### config.mk
export PLATFORM = asap7
export DESIGN_NAME = accelerator_tensor_sequencer
export DESIGN_NICKNAME = d
export VERILOG_FILES = /design/src/rtl/accelerator_sequencer_pkg.sv /design/src/rtl/accelerator_index_counter.sv /design/src/rtl/accelerator_tensor_sequencer.sv
export SDC_FILE = /design/constraint.sdc
export NUM_CORES = 1
export LEC_CHECK = 0
export BUFFER_PORTS_ARGS = -buffer_cell BUFx2_ASAP7_75t_R
export CAP_MARGIN = 20
export CORE_MARGIN = 2
export CORE_UTILIZATION = 53
export CORNER = TC
export CTS_BUF_LIST = BUFx16f_ASAP7_75t_R
export CTS_CLUSTER_SIZE = 16
export DETAILED_ROUTE_END_ITERATION = 10
export PLACE_DENSITY = 0.76
export SLEW_MARGIN = 25
export SYNTH_ARGS = -nofsm -noshare
export SYNTH_HDL_FRONTEND = slang
export SYNTH_SLANG_ARGS = --single-unit
### constraint.sdc
# times in ps, capacitances in fF
create_clock -name CLK -period 620 [get_ports CLK]
set_input_delay 31 -clock CLK [delete_from_list [all_inputs] [get_ports CLK]]
set_output_delay 31 -clock CLK [all_outputs]
set_load 2 [all_outputs]
### src/rtl/accelerator_sequencer_pkg.sv
// Shared types and helpers for the tensor operand sequencer.
package accelerator_sequencer_pkg;

  typedef enum logic [0:0] {
    IDLE   = 1'b0,
    STREAM = 1'b1
  } seq_state_t;

  localparam logic SINGLE    = 1'b0;
  localparam logic BROADCAST = 1'b1;

  // One bit of the channel mask: set for every channel in broadcast,
  // otherwise only for the selected channel.
  function automatic logic channel_mask_bit(input logic mode,
                                            input logic [31:0] sel,
                                            input logic [31:0] ch);
    return (mode == BROADCAST) || (sel == ch);
  endfunction

endpackage

### src/rtl/accelerator_index_counter.sv
// Two-level wrap counter: j walks a row, i advances when j wraps.
module accelerator_index_counter
  import accelerator_sequencer_pkg::*;
#(
  parameter int CONTROL_SIZE = 64
) (
  input  logic                    i_clk,
  input  logic                    i_rst,
  input  logic                    i_clear,
  input  logic                    i_advance,
  input  logic [CONTROL_SIZE-1:0] i_size_i,
  input  logic [CONTROL_SIZE-1:0] i_size_j,
  output logic [CONTROL_SIZE-1:0] o_i,
  output logic [CONTROL_SIZE-1:0] o_j,
  output logic                    o_last,
  output logic                    o_row_start
);

  localparam logic [CONTROL_SIZE-1:0] ZERO = {CONTROL_SIZE{1'b0}};
  localparam logic [CONTROL_SIZE-1:0] ONE  = {{(CONTROL_SIZE-1){1'b0}}, 1'b1};

  logic [CONTROL_SIZE-1:0] r_i;
  logic [CONTROL_SIZE-1:0] r_j;
  logic                    w_j_wrap;
  logic                    w_i_wrap;

  assign w_j_wrap    = (r_j == (i_size_j - ONE));
  assign w_i_wrap    = (r_i == (i_size_i - ONE));
  assign o_i         = r_i;
  assign o_j         = r_j;
  assign o_last      = w_i_wrap & w_j_wrap;
  assign o_row_start = (r_j == ZERO);

  // Advance j on every accepted element; wrap j and step i at row end.
  always_ff @(posedge i_clk) begin
    if (i_rst || i_clear) begin
      r_i <= ZERO;
      r_j <= ZERO;
    end else if (i_advance) begin
      if (w_j_wrap) begin
        r_j <= ZERO;
        r_i <= w_i_wrap ? ZERO : (r_i + ONE);
      end else begin
        r_j <= r_j + ONE;
      end
    end
  end

endmodule

### src/rtl/accelerator_tensor_sequencer.sv
// Generic two-level operand sequencer: streams a SIZE_I x SIZE_J job to
// one operand channel or to all channels, with outer/inner strobes.
module accelerator_tensor_sequencer
  import accelerator_sequencer_pkg::*;
#(
  parameter int DATA_SIZE    = 64,
  parameter int CONTROL_SIZE = 64,
  parameter int CHANNELS     = 4
) (
  input  logic                        CLK,
  input  logic                        RST,
  input  logic                        START,
  input  logic                        MODE,
  input  logic [$clog2(CHANNELS)-1:0] CHANNEL_SELECT,
  input  logic [DATA_SIZE-1:0]        SIZE_I_IN,
  input  logic [DATA_SIZE-1:0]        SIZE_J_IN,
  input  logic [DATA_SIZE-1:0]        DATA_IN,
  input  logic                        DATA_IN_VALID,
  output logic                        DATA_IN_READY,
  input  logic                        STALL,
  output logic [DATA_SIZE-1:0]        DATA_OUT,
  output logic [CHANNELS-1:0]         I_ENABLE,
  output logic [CHANNELS-1:0]         J_ENABLE,
  output logic [CONTROL_SIZE-1:0]     I_INDEX,
  output logic [CONTROL_SIZE-1:0]     J_INDEX,
  output logic                        BUSY,
  output logic                        READY
);

  localparam int SEL_W = $clog2(CHANNELS);
  localparam logic [CONTROL_SIZE-1:0] CZERO = {CONTROL_SIZE{1'b0}};

  seq_state_t                r_state;
  seq_state_t                w_state_next;
  logic                      r_mode;
  logic [SEL_W-1:0]          r_sel;
  logic [CONTROL_SIZE-1:0]   r_size_i;
  logic [CONTROL_SIZE-1:0]   r_size_j;
  logic [DATA_SIZE-1:0]      r_data;
  logic [CHANNELS-1:0]       r_i_en;
  logic [CHANNELS-1:0]       r_j_en;
  logic [CONTROL_SIZE-1:0]   r_i_index;
  logic [CONTROL_SIZE-1:0]   r_j_index;
  logic                      r_busy;
  logic                      r_ready;

  logic [CONTROL_SIZE-1:0]   w_size_i_in;
  logic [CONTROL_SIZE-1:0]   w_size_j_in;
  logic                      w_in_ready;
  logic                      w_accept;
  logic                      w_start_ok;
  logic                      w_start_zero;
  logic [CHANNELS-1:0]       w_mask;
  logic [CONTROL_SIZE-1:0]   w_cnt_i;
  logic [CONTROL_SIZE-1:0]   w_cnt_j;
  logic                      w_last;
  logic                      w_row_start;

  // Only the low CONTROL_SIZE bits of the requested sizes matter.
  assign w_size_i_in = SIZE_I_IN[CONTROL_SIZE-1:0];
  assign w_size_j_in = SIZE_J_IN[CONTROL_SIZE-1:0];

  assign w_in_ready    = (r_state == STREAM) & ~STALL;
  assign w_accept      = w_in_ready & DATA_IN_VALID;
  assign DATA_IN_READY = w_in_ready;

  assign DATA_OUT = r_data;
  assign I_ENABLE = r_i_en;
  assign J_ENABLE = r_j_en;
  assign I_INDEX  = r_i_index;
  assign J_INDEX  = r_j_index;
  assign BUSY     = r_busy;
  assign READY    = r_ready;

  accelerator_index_counter #(
    .CONTROL_SIZE(CONTROL_SIZE)
  ) u_index_counter (
    .i_clk       (CLK),
    .i_rst       (RST),
    .i_clear     (w_start_ok),
    .i_advance   (w_accept),
    .i_size_i    (r_size_i),
    .i_size_j    (r_size_j),
    .o_i         (w_cnt_i),
    .o_j         (w_cnt_j),
    .o_last      (w_last),
    .o_row_start (w_row_start)
  );

  // Target channel mask from the latched mode and channel select.
  always_comb begin
    w_mask = {CHANNELS{1'b0}};
    for (int c = 0; c < CHANNELS; c++) begin
      w_mask[c] = channel_mask_bit(r_mode, 32'(r_sel), 32'(c));
    end
  end

  // Next state: start a job on a non-empty START, finish on the last accept.
  always_comb begin
    w_state_next = r_state;
    w_start_ok   = 1'b0;
    w_start_zero = 1'b0;
    case (r_state)
      IDLE: begin
        if (START) begin
          if ((w_size_i_in != CZERO) && (w_size_j_in != CZERO)) begin
            w_state_next = STREAM;
            w_start_ok   = 1'b1;
          end else begin
            w_start_zero = 1'b1;
          end
        end else begin
          w_state_next = IDLE;
        end
      end
      STREAM: begin
        if (w_accept && w_last) begin
          w_state_next = IDLE;
        end else begin
          w_state_next = STREAM;
        end
      end
      default: w_state_next = IDLE;
    endcase
  end

  // State, configuration latch and registered element/strobe outputs.
  always_ff @(posedge CLK) begin
    if (RST) begin
      r_state   <= IDLE;
      r_mode    <= 1'b0;
      r_sel     <= {SEL_W{1'b0}};
      r_size_i  <= CZERO;
      r_size_j  <= CZERO;
      r_data    <= {DATA_SIZE{1'b0}};
      r_i_en    <= {CHANNELS{1'b0}};
      r_j_en    <= {CHANNELS{1'b0}};
      r_i_index <= CZERO;
      r_j_index <= CZERO;
      r_busy    <= 1'b0;
      r_ready   <= 1'b0;
    end else begin
      r_state <= w_state_next;
      r_busy  <= (w_state_next == STREAM);
      if (w_start_ok || w_start_zero) begin
        r_mode   <= MODE;
        r_sel    <= CHANNEL_SELECT;
        r_size_i <= w_size_i_in;
        r_size_j <= w_size_j_in;
      end
      if (w_accept) begin
        r_data    <= DATA_IN;
        r_i_index <= w_cnt_i;
        r_j_index <= w_cnt_j;
        r_j_en    <= w_mask;
        r_i_en    <= w_row_start ? w_mask : {CHANNELS{1'b0}};
        r_ready   <= w_last;
      end else begin
        r_j_en  <= {CHANNELS{1'b0}};
        r_i_en  <= {CHANNELS{1'b0}};
        r_ready <= w_start_zero;
      end
    end
  end

endmodule
Word-level counts from Yosys, hierarchy flattened:

Cells that the tools add are included.

* register bits: 461
* input port bits: 200
* output and inout port bits: 203
* logic and storage cells: 55

* add/sub/neg operators: 4
* equality and inequality tests: 5
* muxes and demuxes: 11
* bitwise operators: 7
* reductions and logical operators: 15

Operator list (number)
* adder 64 x 1 -> 64 bit, second input constant: 2
* == test 64 bit: 2
* 2-to-1 mux 64 bit: 2
* nonzero test 64 bit: 2
* subtractor 64 x 1 -> 64 bit, second input constant: 2
* logical NOT 64 bit: 1
* 2-to-1 mux 1 bit: 8
* logical OR 1 bit: 6
* == test 2 bit, second input constant: 2
* inverter 1 bit: 4
* AND 1 bit: 3
* OR reduction 3 bit: 1
* == test 2 x 1 -> 1 bit, second input constant: 1
* logical AND 1 bit: 2
* logical NOT 2 bit: 1
* one-hot mux 1 bit (2 select lines): 1
* AND reduction 2 bit: 1
* OR reduction 2 bit: 1

Depth between registers and ports, before layout:

* word-level depth: 6
* depth in mapped cells: 15
* depth with buffers taken out: 10

Cells and area by module:

From an unflattened synthesis, not the netlist that was laid out.

* cells, all modules: 2987
* area, all modules: 369.880 µm²

By module, submodules not included
* accelerator_tensor_sequencer: instances 1, cells an instance 1500, area an instance 193.141 µm²
* accelerator_index_counter: instances 1, cells an instance 1487, area an instance 176.739 µm²

Worst setup path before layout:

OpenSTA, ideal clock, no wires.

* path type: register to register
* start point: register r_size_j[1]
* end point: register u_index_counter.r_i[20], in the netlist u_index_counter.o_i[20]
* setup time: 20.2 ps
* arrival time: 532.3 ps
* required time: 599.8 ps
* path slack: 67.5 ps
* stages on the path, launching flop included: 14
* buffers on the path: 3
* cells stage by stage: DFFHQNx1 > AND4x1 > BUFx3 > AND5x2 > AND5x1 > XNOR2x2 > AND2x2 > OR5x1 > OR3x1 > OR4x1 > BUFx3 > BUFx4f > OAI21x1 > OA211x2

* cells in the longest elaborated chain, start to end: 3

Ends and longest elaborated chain
* from (decl): RTL line accelerator_tensor_sequencer.sv:38 `logic [CONTROL_SIZE-1:0] r_size_j;`
* from (signal assigned): RTL line accelerator_tensor_sequencer.sv:149 `r_size_j <= w_size_j_in;`
* subtractor 64 x 1 -> 64 bit: RTL line accelerator_index_counter.sv:27 `assign w_j_wrap = (r_j == (i_size_j - ONE));`
* == test 64 bit: RTL line accelerator_index_counter.sv:27
* AND reduction 2 bit (no line)
* to (signal assigned): RTL line accelerator_index_counter.sv:42 `r_i <= w_i_wrap ? ZERO : (r_i + ONE);`
* to (decl): RTL line accelerator_index_counter.sv:22 `logic [CONTROL_SIZE-1:0] r_i;`

Every way passes these cells.
A chain may end at the register's enable or synchronous reset.

Worst setup path after layout:

* start point: register r_size_j[0]
* end point: register u_index_counter.r_i[46], in the netlist u_index_counter.o_i[46]

The elaborated chain is that of the path after synthesis.

==> impl_metrics.csv <==
group,metric,value,unit
drt,wl_per_cell,2.94,um
place,io_buffers,402,
clock_tree,htree_levels,2,
die,die-area,936,um2
place,post_dp_cell_area,401,um2
clock_tree,cts.sinks,461,
critical_path,critPathKind,"reg -> reg",
clock_tree,root_buffer,"BUFx16f",
critical_path,worstPathArrival,663,ps
hold_path,hold_class,"in -> reg",
timing,slew_headroom,33.0,%
die,die_h,30.6,um
synthesis,synth.largest_area_cell,"DFFHQNx1",
critical_path,reg2reg_from,"r_size_j[0]$_SDFFE_PP0P_",
synthesis,synthTopCellsByCount,"DFFHQNx1, INVx1, OA211x2, AO21x1, BUFx2",
place,place_ws,11.4,ps
timing,hold_violations,0,
drt,viasPerCell,8.39,
run_status,outcome,"finished clean",
global_routing,globalRouteOverflowTotal,0,
timing,fmax,1650,MHz
timing,period_share,98.0,%
critical_path,cp_max_fo,30,
synthesis,synth_seq_cells,461,
final_layout,area_growth,17.3,%
clock_tree,clockBufferDepth,3,
global_routing,grt_pass1_wl,16.2,mm
synthesis,async_flop_share,0,%
final_layout,nNetsFinal,3735,
drt,first_pass_iters,4,
die,start_util,54.0,%
final_layout,final_area,439,um2
clock_tree,cts_buffers,34,
timing,finClkSkew,9.84,ps
global_routing,track_usage,13.5,%
power_and_ir_drop,powerDensity,4850,nW/um2
critical_path,r2r-end,"u_index_counter.o_i[46]$_SDFFE_PP0P_",
global_routing,grt_max_degree,164,
synthesis,synth_top_area_share,35.9,%
timing,fin_crit,608,ps
critical_path,startpoint_type,"register",
clock_tree,postCtsSetupRepairBufs,0,
final_layout,fillers,3511,
place,gp_congestion,0.650,
synthesis,synthCells,2935,
final_layout,fin_util,63.3,%
power_and_ir_drop,p_leak,414,nW
timing,rsz0062_at_grt,"no",
drt,vias,31700,
timing,setup_slack,12.3,ps
synthesis,synthMostInstantiatedCell,"DFFHQNx1",
critical_path,cp.required,675,ps
synthesis,synth_cell_types,36,
die,design.core.area,694,um2
clock_tree,cts_tree,"done",
die,num_rows,97,
synthesis,syn-num-nets,3135,
drt,drc,0,
place,hpwlAfterDp,8.28,mm
power_and_ir_drop,irDropWorstVdd,3330,uV
global_routing,grt_pass1_vias,28700,
timing,worstMarginPinSlew,214,ps
synthesis,synth_area_leaders,"DFFHQNx1, OA211x2, XNOR2x2",
timing,finalSetupViolations,0,
die,ioPinCount,403,
drt,drt_iter0_drc,962,
final_layout,drive_above_1_share,43.6,%
synthesis,syn_area,375,um2
timing,slew_viol_final,0,
clock_tree,path_clk_slew,13,ps
timing,setup-tns-final,0,ps
drt,finalWirelength,11.1,mm
critical_path,r2r_setup_slack,12,ps
synthesis,synthFlopType,"DFFHQNx1",
final_layout,antennaDiodeCount,0,
synthesis,ys_warn_count,1,
critical_path,endpoint_kind,"register",
critical_path,reg2reg_depth,12,
clock_tree,clk_latency,81,ps
synthesis,avgSynthCellArea,0.128,um2
run,max_cap_violations,0,
synthesis,seq_area_frac_synth,35.9,%
critical_path,crit_start,"r_size_j[0]$_SDFFE_PP0P_",
drt,antenna_left,0,
die,die_w,30.6,um
critical_path,cp-endpoint,"u_index_counter.o_i[46]$_SDFFE_PP0P_",
layer usage:
layer / GRT usage [%] / up-vias / wire length (um)
M4: 3.42 / 530 / 1180
M5: 4.99 / 10 / 720
M3: 30.9 / 2554 / 5910
M6: 0.0583 / 4 / 14
M2: 25.6 / 17000 / 3290
M7: 0.101 / - / 9
M1: - / 11700 / -
worst min-delay path by stage:
stage                             start                         to  slack (ps)  depth (start not counted)
final                     SIZE_I_IN[43]  r_size_i[43]$_SDFFE_PP0P_           4                          3
after global routing        DATA_IN[33]  DATA_OUT[33]$_SDFFE_PP0P_         0.7                          3
after CTS                 SIZE_J_IN[10]  r_size_j[10]$_SDFFE_PP0P_        0.08                          3
after detailed placement            RST    J_INDEX[0]$_SDFFE_PP0P_          62                          2
after global placement              RST    J_INDEX[0]$_SDFFE_PP0P_          62                          2
after floorplan                     RST    J_INDEX[0]$_SDFFE_PP0P_          28                          1
final cells by class:
class                           count  area (um2)  area share (%)
Sequential cell                   461         134            30.6
Timing Repair Buffer              774        60.8            13.8
Clock inverter                      4       0.860           0.196
Inverter                          345        15.1            3.44
Clock buffer                       35        11.2            2.55
Multi-Input combinational cell   1919         210            47.8
Tap cell                          243        7.09            1.61
repair_timing:
item                                    in CTS  in global routing
hold buffers                               315                  1
hold endpoints to repair                   181                  1
resized for setup                            0                  2
endpoints found under the setup margin       0                 14
power by group:
group | switching, mW | internal [mW]
Combinational | 0.201 | 0.226
Sequential | 0.0421 | 0.936
Clock | 0.331 | 0.393
Total | 0.574 | 1.55
critical path, stage by stage (launching register included):
cell and delay (ps):
DFFHQNx1 67, AND4x1 68, AND5x2 66, AND5x1 57, XNOR2x2 43, AND2x2 21, OR5x1 54, OR3x1 37
OR4x1 43, BUFx6f 26, BUFx6f 39, OA21x2 28, AOI211x1 13
cell families (layout without fill, tap and decap cells):
group | after synthesis | after routing | synth area share (%)
AND/OR/NAND/NOR | 965 | 965 | 25.1
AO/OA/AOI/OAI | 727 | 727 | 21.1
buffers and inverters | 555 | 1158 | 8.18
flip-flops | 461 | 461 | 35.9
XOR/XNOR | 227 | 227 | 9.72
state kept, by name, summed over array words and instances, names as in the netlist:
signal,count
u_index_counter.o_j,64
J_ENABLE,4
I_INDEX,64
u_index_counter.o_i,64
r_size_j,64
BUSY,1
r_sel,2
r_mode,1
I_ENABLE,4
r_size_i,64
READY,1
J_INDEX,64
DATA_OUT,64
per-stage QoR:
stage          total power, mW  std cells  hold slack (ps)
3_3_place_gp              1.38       3418             61.5
6_report                  2.13       3781             3.71
3_5_place_dp              1.38       3418             62.2
2_1_floorplan             1.30       2935             28.2
5_1_grt                   2.17       3781            0.669
4_1_cts                   2.11       3772           0.0757
placed cells by master (no fill, tap or decap), types with 2 or more instances in the layout:
master	instances
OAI21x1	36
NOR2x1	37
AOI22x1	5
OR5x1	55
AOI211x1	9
INVx1	345
XNOR2x2	156
AO32x1	3
AND5x2	3
XOR2x2	71
CKINVDCx11	2
BUFx16f	35
OR4x1	82
DFFHQNx1	461
AO21x1	231
NOR3x1	13
AO31x2	2
AND2x2	51
AND4x1	120
AOI21x1	42
AO211x2	2
AO221x1	2
AND5x1	79
BUFx6f	11
OR2x2	60
OA22x2	2
OAI22x1	2
AO22x1	12
BUFx2	717
OA21x2	43
OA31x2	3
NAND3x1	18
AND3x1	158
OA211x2	333
BUFx24	8
OR3x1	104
BUFx3	37
NAND2x1	183
Note: power is estimated with default switching activity, not from simulation.
